File: src/rtl/mem_port_arbiter_if.sv
// mem_port_arbiter_if
//   Bundles the three requester handshakes (fetch, data, stack) and the
//   shared memory port that mem_port_arbiter sits between.
//   slave  : arbiter side (takes requests and mem_rdata, drives done/rdata/mem_*)
//   master : datapath/memory side (the mirror image)
interface mem_port_arbiter_if;
  // fetch requester
  logic        f_req;
  logic [31:0] f_addr;
  logic        f_done;
  // data load/store requester
  logic        d_req;
  logic        d_we;
  logic [31:0] d_addr;
  logic [31:0] d_wdata;
  logic        d_done;
  // stack push/pop requester
  logic        s_req;
  logic        s_we;
  logic [31:0] s_addr;
  logic [31:0] s_wdata;
  logic        s_done;
  // shared response / status
  logic [31:0] rdata;
  logic        busy;
  // memory port
  logic [31:0] mem_addr;
  logic [31:0] mem_wdata;
  logic        mem_re;
  logic        mem_we;
  logic [31:0] mem_rdata;

  modport slave (
    input  f_req, f_addr,
    input  d_req, d_we, d_addr, d_wdata,
    input  s_req, s_we, s_addr, s_wdata,
    input  mem_rdata,
    output f_done, d_done, s_done, rdata, busy,
    output mem_addr, mem_wdata, mem_re, mem_we
  );

  modport master (
    output f_req, f_addr,
    output d_req, d_we, d_addr, d_wdata,
    output s_req, s_we, s_addr, s_wdata,
    output mem_rdata,
    input  f_done, d_done, s_done, rdata, busy,
    input  mem_addr, mem_wdata, mem_re, mem_we
  );
endinterface

File: src/rtl/mem_port_arbiter.sv
// mem_port_arbiter
//   Shares one 32-bit fixed-latency memory port between fetch (F), data (D)
//   and stack (S) requesters. One transaction in flight; IDLE -> ISSUE -> WAIT.
//   Fixed priority D > S > F, except fetch is forced to win once it has lost
//   STARVE_MAX consecutive arbitrations.
//   Params: MEM_LAT (1..15) memory read latency, STARVE_MAX (1..15).
//   Ports : clk, rst_n (async, active low), bus (mem_port_arbiter_if.slave).
module mem_port_arbiter #(
  parameter int unsigned MEM_LAT    = 1,
  parameter int unsigned STARVE_MAX = 4
) (
  input logic              clk,
  input logic              rst_n,
  mem_port_arbiter_if.slave bus
);

  localparam logic [1:0] IDLE  = 2'd0;
  localparam logic [1:0] ISSUE = 2'd1;
  localparam logic [1:0] WAIT  = 2'd2;

  localparam logic [1:0] ID_F = 2'd0;
  localparam logic [1:0] ID_D = 2'd1;
  localparam logic [1:0] ID_S = 2'd2;

  localparam logic [3:0] LAT = MEM_LAT[3:0];
  localparam logic [3:0] CAP = STARVE_MAX[3:0];

  typedef struct packed {
    logic [1:0]  id;
    logic        we;
    logic [31:0] addr;
    logic [31:0] wdata;
  } req_t;

  logic [1:0]  state;
  req_t        cur;        // latched winner; also drives mem_addr/mem_wdata
  req_t        win;
  logic        anyReq;
  logic        fWins;
  logic        fEff, dEff, sEff;
  logic [3:0]  latCnt;
  logic [3:0]  starveCnt;
  logic        fDone, dDone, sDone;
  logic [31:0] rdataQ;
  logic        memRe, memWe;

  // Mask each request with its own done pulse: a requester sees done in the
  // same cycle it may still be holding req, and must not be granted again.
  always_comb begin
    fEff   = bus.f_req & ~fDone;
    dEff   = bus.d_req & ~dDone;
    sEff   = bus.s_req & ~sDone;
    win    = '0;
    anyReq = 1'b0;
    fWins  = 1'b0;
    if (fEff && starveCnt == CAP) begin
      win.id   = ID_F;
      win.addr = bus.f_addr;
      fWins    = 1'b1;
      anyReq   = 1'b1;
    end else if (dEff) begin
      win.id    = ID_D;
      win.we    = bus.d_we;
      win.addr  = bus.d_addr;
      win.wdata = bus.d_wdata;
      anyReq    = 1'b1;
    end else if (sEff) begin
      win.id    = ID_S;
      win.we    = bus.s_we;
      win.addr  = bus.s_addr;
      win.wdata = bus.s_wdata;
      anyReq    = 1'b1;
    end else if (fEff) begin
      win.id   = ID_F;
      win.addr = bus.f_addr;
      fWins    = 1'b1;
      anyReq   = 1'b1;
    end
  end

  always_ff @(posedge clk or negedge rst_n) begin
    if (!rst_n) begin
      state     <= IDLE;
      cur       <= '0;
      latCnt    <= '0;
      starveCnt <= '0;
      fDone     <= 1'b0;
      dDone     <= 1'b0;
      sDone     <= 1'b0;
      rdataQ    <= '0;
      memRe     <= 1'b0;
      memWe     <= 1'b0;
    end else begin
      fDone <= 1'b0;
      dDone <= 1'b0;
      sDone <= 1'b0;
      case (state)
        IDLE: begin
          if (anyReq) begin
            cur   <= win;
            // strobes are registered here so they are high during ISSUE
            memRe <= ~win.we;
            memWe <= win.we;
            state <= ISSUE;
            if (fEff) begin
              if (fWins)
                starveCnt <= '0;
              else if (starveCnt != CAP)
                starveCnt <= starveCnt + 4'd1;
            end
          end
        end
        ISSUE: begin
          memRe  <= 1'b0;
          memWe  <= 1'b0;
          latCnt <= LAT;
          state  <= WAIT;
        end
        WAIT: begin
          latCnt <= latCnt - 4'd1;
          if (latCnt == 4'd1) begin
            if (!cur.we)
              rdataQ <= bus.mem_rdata;
            fDone <= (cur.id == ID_F);
            dDone <= (cur.id == ID_D);
            sDone <= (cur.id == ID_S);
            state <= IDLE;
          end
        end
        default: state <= IDLE;
      endcase
    end
  end

  assign bus.f_done    = fDone;
  assign bus.d_done    = dDone;
  assign bus.s_done    = sDone;
  assign bus.rdata     = rdataQ;
  assign bus.busy      = (state != IDLE);
  assign bus.mem_addr  = cur.addr;
  assign bus.mem_wdata = cur.wdata;
  assign bus.mem_re    = memRe;
  assign bus.mem_we    = memWe;

endmodule

File: src/flat_wrapper.sv
// flat-port wrapper written by rule: the top's interface ports become plain ports
module mem_port_arbiter_flat 
#(
  parameter int unsigned MEM_LAT    = 1,
  parameter int unsigned STARVE_MAX = 4
)
  (clk, rst_n, bus_f_req, bus_f_addr, bus_d_req, bus_d_we, bus_d_addr, bus_d_wdata, bus_s_req, bus_s_we, bus_s_addr, bus_s_wdata, bus_mem_rdata, bus_f_done, bus_d_done, bus_s_done, bus_rdata, bus_busy, bus_mem_addr, bus_mem_wdata, bus_mem_re, bus_mem_we);
  mem_port_arbiter_if bus_i ();
  input logic clk;
  input logic rst_n;
  input wire logic [$bits(bus_i.f_req)-1:0] bus_f_req;
  input wire logic [$bits(bus_i.f_addr)-1:0] bus_f_addr;
  input wire logic [$bits(bus_i.d_req)-1:0] bus_d_req;
  input wire logic [$bits(bus_i.d_we)-1:0] bus_d_we;
  input wire logic [$bits(bus_i.d_addr)-1:0] bus_d_addr;
  input wire logic [$bits(bus_i.d_wdata)-1:0] bus_d_wdata;
  input wire logic [$bits(bus_i.s_req)-1:0] bus_s_req;
  input wire logic [$bits(bus_i.s_we)-1:0] bus_s_we;
  input wire logic [$bits(bus_i.s_addr)-1:0] bus_s_addr;
  input wire logic [$bits(bus_i.s_wdata)-1:0] bus_s_wdata;
  input wire logic [$bits(bus_i.mem_rdata)-1:0] bus_mem_rdata;
  output wire logic [$bits(bus_i.f_done)-1:0] bus_f_done;
  output wire logic [$bits(bus_i.d_done)-1:0] bus_d_done;
  output wire logic [$bits(bus_i.s_done)-1:0] bus_s_done;
  output wire logic [$bits(bus_i.rdata)-1:0] bus_rdata;
  output wire logic [$bits(bus_i.busy)-1:0] bus_busy;
  output wire logic [$bits(bus_i.mem_addr)-1:0] bus_mem_addr;
  output wire logic [$bits(bus_i.mem_wdata)-1:0] bus_mem_wdata;
  output wire logic [$bits(bus_i.mem_re)-1:0] bus_mem_re;
  output wire logic [$bits(bus_i.mem_we)-1:0] bus_mem_we;
  assign bus_i.f_req = bus_f_req;
  assign bus_i.f_addr = bus_f_addr;
  assign bus_i.d_req = bus_d_req;
  assign bus_i.d_we = bus_d_we;
  assign bus_i.d_addr = bus_d_addr;
  assign bus_i.d_wdata = bus_d_wdata;
  assign bus_i.s_req = bus_s_req;
  assign bus_i.s_we = bus_s_we;
  assign bus_i.s_addr = bus_s_addr;
  assign bus_i.s_wdata = bus_s_wdata;
  assign bus_i.mem_rdata = bus_mem_rdata;
  assign bus_f_done = bus_i.f_done;
  assign bus_d_done = bus_i.d_done;
  assign bus_s_done = bus_i.s_done;
  assign bus_rdata = bus_i.rdata;
  assign bus_busy = bus_i.busy;
  assign bus_mem_addr = bus_i.mem_addr;
  assign bus_mem_wdata = bus_i.mem_wdata;
  assign bus_mem_re = bus_i.mem_re;
  assign bus_mem_we = bus_i.mem_we;
  mem_port_arbiter #(.MEM_LAT(MEM_LAT), .STARVE_MAX(STARVE_MAX)) u_core (.clk(clk), .rst_n(rst_n), .bus(bus_i));
endmodule
File: config.mk
export PLATFORM = asap7
export DESIGN_NAME = mem_port_arbiter_flat
export DESIGN_NICKNAME = d
export VERILOG_FILES = /design/src/rtl/mem_port_arbiter_if.sv /design/src/rtl/mem_port_arbiter.sv /design/src/flat_wrapper.sv
export SDC_FILE = /design/constraint.sdc
export NUM_CORES = 1
export LEC_CHECK = 0
export BUFFER_PORTS_ARGS = -buffer_cell BUFx2_ASAP7_75t_R
export CELL_PAD_IN_SITES_DETAIL_PLACEMENT = 1
export CELL_PAD_IN_SITES_GLOBAL_PLACEMENT = 1
export CORE_ASPECT_RATIO = 1.1
export CORE_MARGIN = 1
export CORE_UTILIZATION = 38
export CORNER = TC
export DETAILED_ROUTE_END_ITERATION = 10
export GPL_TIMING_DRIVEN = 0
export HOLD_SLACK_MARGIN = 15.0
export PLACE_DENSITY = 0.85
export SLEW_MARGIN = 20
export SYNTH_ARGS = -nofsm -noshare
export SYNTH_HDL_FRONTEND = slang
export SYNTH_SLANG_ARGS = --single-unit
export TNS_END_PERCENT = 20
File: constraint.sdc
# times in ps, capacitances in fF
create_clock -name clk -period 359 [get_ports clk]
set_clock_uncertainty 15 [all_clocks]
set_input_delay 71.8 -clock clk [delete_from_list [all_inputs] [get_ports clk]]
set_output_delay 71.8 -clock clk [all_outputs]
set_load 0.5 [all_outputs]
======== Yosys cells after proc, flatten, opt, wreduce, memory -nomap -nowiden ========
Index checks and enable logic that the tools add are counted.
operators by class
  reductions and logical operators ........ 12
  multiplexer cells ....................... 33
  shift-type cells ........................ 0
  eq/ne operators ......................... 9
  bitwise gates (word level) .............. 8
  order comparisons ....................... 0
  divide/modulo/power cells ............... 0
  $add $sub $neg .......................... 2
  multiply operators ...................... 0
operators with widths
  cell                                                                     count
  32-bit two-way mux                                                       5
  67-bit two-way mux                                                       1
  1-bit two-way mux                                                        17
  2-bit two-way mux                                                        4
  4-bit two-way mux                                                        2
  4-bit case mux with 2 select lines                                       1
  2-bit nonzero test                                                       4
  2-bit case mux with 3 select lines                                       1
  2-bit AND reduction                                                      3
  1-bit NOT                                                                5
  4-bit by 1-bit adder with 4-bit output, second input constant            1
  2-bit by 1-bit == test with 1-bit output, second input constant          2
  2-bit == test, second input constant                                     2
  4-bit by 1-bit == test with 1-bit output, second input constant          1
  4-bit by 3-bit == test with 1-bit output, second input constant          1
  2-bit zero test                                                          2
  2-bit by 1-bit inequality test with 1-bit output, second input constant  2
  4-bit by 3-bit inequality test with 1-bit output, second input constant  1
  1-bit case mux with 2 select lines                                       2
  4-bit AND reduction                                                      1
  4-bit by 1-bit subtractor with 4-bit output, second input constant       1
  1-bit bitwise AND                                                        3
  3-bit AND reduction                                                      1
  1-bit logical AND                                                        1
storage, ports and cells
  memory bits (writable) .................. 0
  output and inout bits ................... 102
  memories ................................ 0
  input port bits ......................... 199
  bits in latches ......................... 0
  register bits after elaboration ......... 114
  memory bits (read-only) ................. 0
  logic and storage cells ................. 77

======== Logic depth before layout (Yosys ltp) ========
Gate-level depths: netlist of run 1.
  word-level depth ........................ 9
  depth in mapped cells ................... 7
  depth with buffers taken out ............ 5

======== Least setup slack after synthesis of run 1 ========
OpenSTA, ideal clock, no wires.
  kind .................................... reg-to-reg
  start ................................... register u_core.dDone (netlist: u_core.bus.d_done)
  end ..................................... register u_core.starveCnt[0]
  period minus slack after synthesis ...... 289.8 ps
  data required time ...................... 316.0 ps
  library setup time ...................... 28.0 ps
  path buffers ............................ 2
  cell stages (with the launch flop) ...... 7
  arrival ................................. 246.8 ps
  path slack .............................. 69.2 ps
  path through ............................ DFFASRHQNx1 NAND2x1 OA211x2 BUFx3 BUFx2 OR4x1 OAI21x1
on the way
  cells in the longest elaborated chain, start to end .. 6
  elaborated cells between the ends (all ways) .. 9
  classes of those cells .................. 5 x mux; 2 x bitwise; 2 x reduce/logical
ends and longest elaborated chain
  element                        RTL line                 RTL
  start: declaration             mem_port_arbiter.sv:43   logic fDone, dDone, sDone;
  start signal: assignment       mem_port_arbiter.sv:125  dDone <= (cur.id == ID_D);
  1-bit NOT *                    mem_port_arbiter.sv:51   dEff = bus.d_req & ~dDone;
  1-bit bitwise AND *            mem_port_arbiter.sv:51
  1-bit two-way mux              mem_port_arbiter.sv:61   end else if (dEff) begin
  1-bit two-way mux              mem_port_arbiter.sv:56   if (fEff && starveCnt == CAP) begin
  2-bit nonzero test (no line)   -
  4-bit AND reduction (no line)  -
  end signal: assignment         mem_port_arbiter.sv:109  starveCnt <= starveCnt + 4'd1;
  end: declaration               mem_port_arbiter.sv:42   logic [3:0] starveCnt;
Every way passes the cells marked *; elsewhere a longest branch is shown, timed or not.
A chain may end at the register's enable or synchronous reset.

======== Final worst setup path of run 1 ========
  start ................................... register u_core.state[1]
  end ..................................... output bus_busy
on the way
  cells in the longest elaborated chain, start to end .. 1
ends and longest elaborated chain
  element                   RTL line                 RTL
  start: declaration        mem_port_arbiter.sv:35   logic [1:0] state;
  start signal: assignment  mem_port_arbiter.sv:83   state <= IDLE;
  start signal: assignment  mem_port_arbiter.sv:104  state <= ISSUE;
  start signal: assignment  mem_port_arbiter.sv:117  state <= WAIT;
  2-bit nonzero test        mem_port_arbiter.sv:139  assign bus.busy = (state != IDLE);
  end: declaration          flat_wrapper.sv:26       output wire logic [$bits(bus_i.busy)-1:0] bus_busy;
No other way between the ends.

==> qor.yml, run 1 <==
status: "finished clean"
initial_core_util: 0.388
avgSynthCellArea_um2: 0.139
routedWlPerCell_um: 2.57
post-place-ws_ps: 28.3
portBuffers: 300
synth_area_leaders: "DFFASRHQNx1, BUFx2, AO32x1"
clk_pin_slew_ps: 15
drt-initial-drc-count: 254
wl_m3_mm: 1.81
setup_viol: 0
rsz0062_at_grt: "false"
fin_ws_ps: 13.0
fillers: 1934
max_cap_violations: 0
synth_top_area_cell: "DFFASRHQNx1"
cp-start-kind: "flip-flop"
max_slew_margin: 0.576
multi_input_area_um2: 37.0
routed_wirelength_mm: 3.68
worstPathArrival_ps: 259
ys_top_cells_by_count: "INVx1, DFFASRHQNx1, BUFx2"
numCtsBuffers: 17
cts_tree: "built"
drt.antenna.violating_nets: 0
rrSetupSlack_ps: 26
dp_hpwl_mm: 2.30
hold-worst-slack_ps: 17.7
dr_total_vias: 9668
drc: 0
final_nets: 1500
synth.top_cell.area_share: 0.459
seq_area_frac_synth: 0.459
synth_ff_type: "DFFASRHQNx1"
grt_pass1_wl_mm: 5.19
die_area_um2: 315
io_pins: 301
power_mw: 2.37
final_layout_size_suffix_gt1_frac: 0.590
grt-ovfl-total: 0
clock_latency_ps: 84
m4RoutedLength_um: 477
core.rowCount: 60
worstPathMaxFanout: 10
async_reset_ff_frac: 1.00
required_ps: 272
peakVddDrop_uv: 4390
power_density_nw_per_um2: 16400
hp-class: "in -> reg"
routedLengthm2_mm: 1.12
antenna_cells: 0
routabilityCongestion: 0.554
yosys_warnings: 1
viasPerCell: 6.74
drv_slew: 0
setup-tns-final_ps: 0
ys_ff_latch: 114
synth_cells: 678
ctsHtreeMaxLevel: 4
dr.pass1.iters: 4
leakage_nw: 106
die_w_um: 17.0
clock_sinks: 114
period_needed_ps: 346
cp-end-kind: "output port"
synth_cell_types: 31
tightest_slew_ps: 136
fp.dieH_um: 18.5
ff_latch_area_um2: 43.2
fin_crit_sh: 0.964
core_area_um2: 242
yosysMostFrequentCell: "INVx1"
syn_area_um2: 94.1
cts_root_buf: "BUFx4"
cts_buffer_depth: 2
track_usage: 0.134
grt_start_max_net_pins: 47
grt_pass1_vias: 9173
critPathKind: "reg -> out"
finalHoldViolCount: 0
fmax_mhz: 2890
syn2layout_area_growth_pct: 53.4
[registers in the layout, indices dropped and copies added, names as in the netlist]
signal / cells
u_core.bus.mem_we: 1
u_core.state: 2
u_core.bus.mem_re: 1
u_core.cur: 3
u_core.bus.f_done: 1
u_core.starveCnt: 4
u_core.bus.d_done: 1
u_core.latCnt: 4
u_core.bus.s_done: 1
u_core.bus.mem_wdata: 32
u_core.bus.mem_addr: 32
u_core.bus.rdata: 32
[worst max-delay path: stages, from the launching register on]
cell         delay [ps]
DFFASRHQNx1          54
BUFx3                30
AND2x4               32
BUFx4f               28
INVx1                10
BUFx2                19
[kinds of logic (layout without fill, tap and decap cells)]
logic type | count (synthesis) | after routing | share of synthesized area
other | 1 | 114 | 0.000465
AND/OR/NAND/NOR | 116 | 116 | 0.112
AO/OA/AOI/OAI | 212 | 212 | 0.279
flip-flops | 114 | 114 | 0.459
XOR/XNOR | 1 | 1 | 0.00170
buffers and inverters | 234 | 757 | 0.147
[final cells by class]
class / instances / share of cell area
tie: 114 / 0.0345
clock inverter: 6 / 0.00354
clock buffer: 26 / 0.0320
buffer: 116 / 0.0604
inverter: 118 / 0.0361
multi-input combinational: 329 / 0.256
tap: 120 / 0.0242
timing repair buffer: 491 / 0.253
sequential: 114 / 0.299
[final timing paths]
| check | startpoint | end | cells after the start |
|---|---|---|---|
| setup / recovery | u_core.state[1]$_DFFE_PN0P_ | bus_busy | 5 |
| hold / removal | bus_d_wdata[24] | u_core.bus.mem_wdata[24]$_DFFE_PN0P_ | 3 |
| setup reg to reg | u_core.bus.d_done$_DFF_PN0_ | u_core.bus.mem_addr[29]$_DFFE_PN0P_ | 7 |
| hold reg to reg | u_core.starveCnt[2]$_DFFE_PN0P_ | u_core.starveCnt[2]$_DFFE_PN0P_ | 1 |
| max in group asynchronous | rst_n | u_core.bus.mem_addr[24]$_DFFE_PN0P_ | 4 |
| min in group asynchronous | rst_n | u_core.bus.mem_wdata[5]$_DFFE_PN0P_ | 4 |
[report_power, final]
group	internal [mW]	total, mW	switching, mW	leakage, nW
clock	0.266	0.434	0.168	7.29
sequential	0.618	0.715	0.0962	19.8
combinational	0.682	1.22	0.542	78.6
total	1.57	2.37	0.806	106
[what timing repair did]
item | CTS | global route
setup buffers | 1 | 0
endpoints found under the setup margin | 2 | 2
hold endpoints to repair | 122 | 15
gates resized for setup | 2 | 2
pin swaps | 0 | 0
hold buffers | 169 | 19
[per-stage QoR]
step	util	cell area, µm²	instances
global placement	0.513	124	1211
CTS	0.590	143	1415
floorplan	-	99.0	791
global route	0.596	144	1434
finish	0.596	144	1434
detailed placement	0.517	125	1213
[layer usage]
metal / share of wire / vias up / global-route usage
M1: - / 3415 / -
M2: 0.30 / 5164 / 0.262
M3: 0.49 / 878 / 0.274
M4: 0.13 / 211 / 0.0602
M5: 0.077 / 0 / 0.0613
M6: 0 / 0 / 0
M7: 0 / - / 0
[placed cells by master (no fill, tap or decap), drive strengths merged, types with 26 or more instances in the layout]
cell type	synthesis	final
AND2	26	26
INV	118	124
AO32	54	54
AND3	32	32
AO22	33	33
BUF	116	633
DFFASRHQN	114	114
NAND2	39	39
OA21	60	60
TIEHI	1	114
No activity file was read; power rests on OpenSTA's default activity.
==> run 2: changes to the inputs <==
--- a/config.mk
+++ b/config.mk
@@ -10,12 +10,13 @@
 export CELL_PAD_IN_SITES_GLOBAL_PLACEMENT = 1
 export CORE_ASPECT_RATIO = 1.1
 export CORE_MARGIN = 1
-export CORE_UTILIZATION = 38
+export CORE_UTILIZATION = 35
 export CORNER = TC
 export DETAILED_ROUTE_END_ITERATION = 10
 export GPL_TIMING_DRIVEN = 0
 export HOLD_SLACK_MARGIN = 15.0
-export PLACE_DENSITY = 0.85
+export PLACE_DENSITY = 0.82
+export RECOVER_POWER = 50
 export SLEW_MARGIN = 20
 export SYNTH_ARGS = -nofsm -noshare
 export SYNTH_HDL_FRONTEND = slang
==> constraint.sdc (replaced) <==
# times in ps, capacitances in fF
create_clock -name clk -period 290 [get_ports clk]
set_clock_uncertainty 15 [all_clocks]
set_input_delay 58 -clock clk [delete_from_list [all_inputs] [get_ports clk]]
set_output_delay 58 -clock clk [all_outputs]
set_load 0.5 [all_outputs]
==> run 2 against run 1 <==
Compared with the run above:
- critical path depth is 2 higher
- critical path type is now reg -> reg
- flip-flop and latch count did not move
- largest power group unchanged
- via count up 8.8%
- sequential share of layout area fell by 1.9 points
- die area grew 7.6%
- non-clock buffer count up 124
- cell count increased by 9.1%
==> qor.yml, run 2 (synthesis results as in run 1) <==
m4RoutedLength_um: 524  # was 477 µm
peakVddDrop_uv: 6700  # was 4390 µV
clock_latency_ps: 83  # was 84 ps
drc: 0  # unchanged
worstPathMaxFanout: 10  # unchanged
r2r-end: "u_core.bus.mem_addr[16]$_DFFE_PN0P_"  # was u_core.bus.mem_addr[29]$_DFFE_PN0P_
crit_end: "u_core.bus.mem_addr[16]$_DFFE_PN0P_"  # was bus_busy
numCtsBuffers: 17  # unchanged
max_cap_violations: 0  # unchanged
tightest_slew_ps: 220  # was 136 ps
drt.antenna.violating_nets: 0  # unchanged
rr_worst_depth: 7  # unchanged
cts_tree: "built"  # unchanged
final_nets: 1624  # was 1,500
setup_viol: 0  # unchanged
period_needed_ps: 288
grt-ovfl-total: 0  # unchanged
leakage_nw: 117  # was 106 nW
dr.pass1.iters: 4  # unchanged
power_mw: 3.03  # was 2.37 mW
viasPerCell: 6.73  # was 6.74
ctsHtreeMaxLevel: 4  # unchanged
rrSetupSlack_ps: 2  # was 26 ps
cts_buffer_depth: 2  # unchanged
routedLengthm2_mm: 1.20  # was 1.12 mm
layout_common_cells: "BUFx2, INVx1, DFFASRHQNx1, TIEHIx1, OA21x2"  # unchanged
cp-end-kind: "flip-flop"  # was output port
clock_sinks: 114  # unchanged
grt_pass1_vias: 9988  # was 9,173
die_w_um: 17.6  # was 17.0 µm
drt-initial-drc-count: 253  # was 254
wl_m3_mm: 2.21  # was 1.81 mm
required_ps: 350  # was 272 ps
critPathLaunch: "u_core.bus.d_done$_DFF_PN0_"  # was u_core.state[1]$_DFFE_PN0P_
clk_pin_slew_ps: 14  # was 15 ps
routedWlPerCell_um: 2.72  # was 2.57 µm
post-place-ws_ps: -31.1  # was 28.3 ps
track_usage: 0.136  # was 0.134
finalHoldViolCount: 0  # unchanged
core_area_um2: 265  # was 242 µm²
fin_crit_sh: 0.993
io_pins: 301  # unchanged
status: "finished clean"  # unchanged
fin_ws_ps: 2.07  # was 13.0 ps
fp.dieH_um: 19.2  # was 18.5 µm
grt_pass1_wl_mm: 5.61  # was 5.19 mm
routabilityCongestion: 0.589  # was 0.554
syn2layout_area_growth_pct: 64.0  # was 53.4%
initial_core_util: 0.356  # was 0.388
drv_slew: 0  # unchanged
power_density_nw_per_um2: 19700  # was 16,400 nW/µm²
core.rowCount: 63  # was 60
r2r_start: "u_core.bus.d_done$_DFF_PN0_"  # unchanged
dr_total_vias: 10500  # was 9,668
max_slew_margin: 0.313  # was 0.576
cp-start-kind: "flip-flop"  # unchanged
fmax_mhz: 3470
final_common_cell: "BUFx2"  # unchanged
dp_hpwl_mm: 2.33  # was 2.30 mm
critPathKind: "reg -> reg"  # was reg -> out
routed_wirelength_mm: 4.25  # was 3.68 mm
cts_root_buf: "BUFx4"  # unchanged
die_area_um2: 338  # was 315 µm²
rsz0062_at_grt: "true"  # was false
hp-class: "in -> reg"  # unchanged
grt_start_max_net_pins: 46  # was 47
final_layout_size_suffix_gt1_frac: 0.627  # was 0.590
dp_cells: 1219  # was 1,213
antenna_cells: 0  # unchanged
portBuffers: 300  # unchanged
fin_cells: 1564  # was 1,434
worstPathArrival_ps: 348  # was 259 ps
[run 2: cell types whose count changed in the layout (fill, tap and decap cells not counted), moves of 2 or more]
cell	previous run	this run
INVx3	3	5
BUFx3	10	30
BUFx6f	0	12
BUFx4f	3	5
INVx1	117	115
BUFx2	595	683
BUFx24	2	0
INVx4	2	5
[run 2: layer usage]
metal / vias up / part of all wire / global-route usage
M1: 3663 / - / -
M2: 5577 / 0.28 / 0.252
M3: 1035 / 0.52 / 0.303
M4: 241 / 0.12 / 0.0499
M5: 2 / 0.074 / 0.0555
M6: 0 / 0 / 0
M7: - / 0 / 0
[run 2: what timing repair did]
item                                   CTS  global route
pin swaps                                3            13
setup endpoints to repair               99            92
cloned                                   0             1
hold buffers                           253            44
endpoints found under the hold margin  126            44
setup buffers                            9            11
gates resized for setup                 35            24
[run 2: final cells by class]
cell class,count,area [µm²]
clock inverter,10,0.860
buffer,111,9.32
inverter,118,5.25
multi-input combinational,329,37.1
timing repair buffer,620,45.5
tie,114,4.99
clock buffer,22,4.33
fill,2108,110
tap,126,3.67
sequential,114,43.2
[run 2: power by group]
| group | leakage, nW | switching, mW | internal [mW] |
|---|---|---|---|
| logic | 90.0 | 0.717 | 0.887 |
| clock network | 7.43 | 0.219 | 0.322 |
| registers | 19.8 | 0.120 | 0.766 |
| total | 117 | 1.06 | 1.97 |
[run 2: how the worst min path moves through the flow]
stage | startpoint | end | slack [ps] | depth (start not counted)
2_1_floorplan | rst_n | u_core.bus.d_done$_DFF_PN0_ | 22 | 0
3_3_place_gp | u_core.starveCnt[2]$_DFFE_PN0P_ | u_core.starveCnt[2]$_DFFE_PN0P_ | 46 | 1
3_5_place_dp | u_core.starveCnt[2]$_DFFE_PN0P_ | u_core.starveCnt[2]$_DFFE_PN0P_ | 47 | 1
4_1_cts | bus_d_addr[24] | u_core.bus.mem_addr[24]$_DFFE_PN0P_ | 5 | 3
5_1_grt | bus_f_addr[14] | u_core.bus.mem_addr[14]$_DFFE_PN0P_ | 15 | 4
6_report | bus_f_addr[14] | u_core.bus.mem_addr[14]$_DFFE_PN0P_ | 18 | 4
[run 2: stage by stage]
| step | area (µm²) | utilization | TNS, ps | hold WS, ps |
|---|---|---|---|---|
| global route | 154 | 0.583 | -44.9 | 15.2 |
| detailed placement | 125 | 0.474 | -1372 | 47.4 |
| finish | 154 | 0.583 | 0 | 18.3 |
| global placement | 125 | 0.471 | -1197 | 45.8 |
| floorplan | 99.0 | - | 0 | 21.8 |
| CTS | 151 | 0.570 | -33.3 | 4.60 |
[run 2: critical path, cell delays in order, from the launching register on]
cell and delay, ps:
DFFASRHQNx1 61, BUFx3 27, AO222x2 48, NAND2x2 27, INVx4 11, AND2x4 28
BUFx6f 27, AO221x1 31
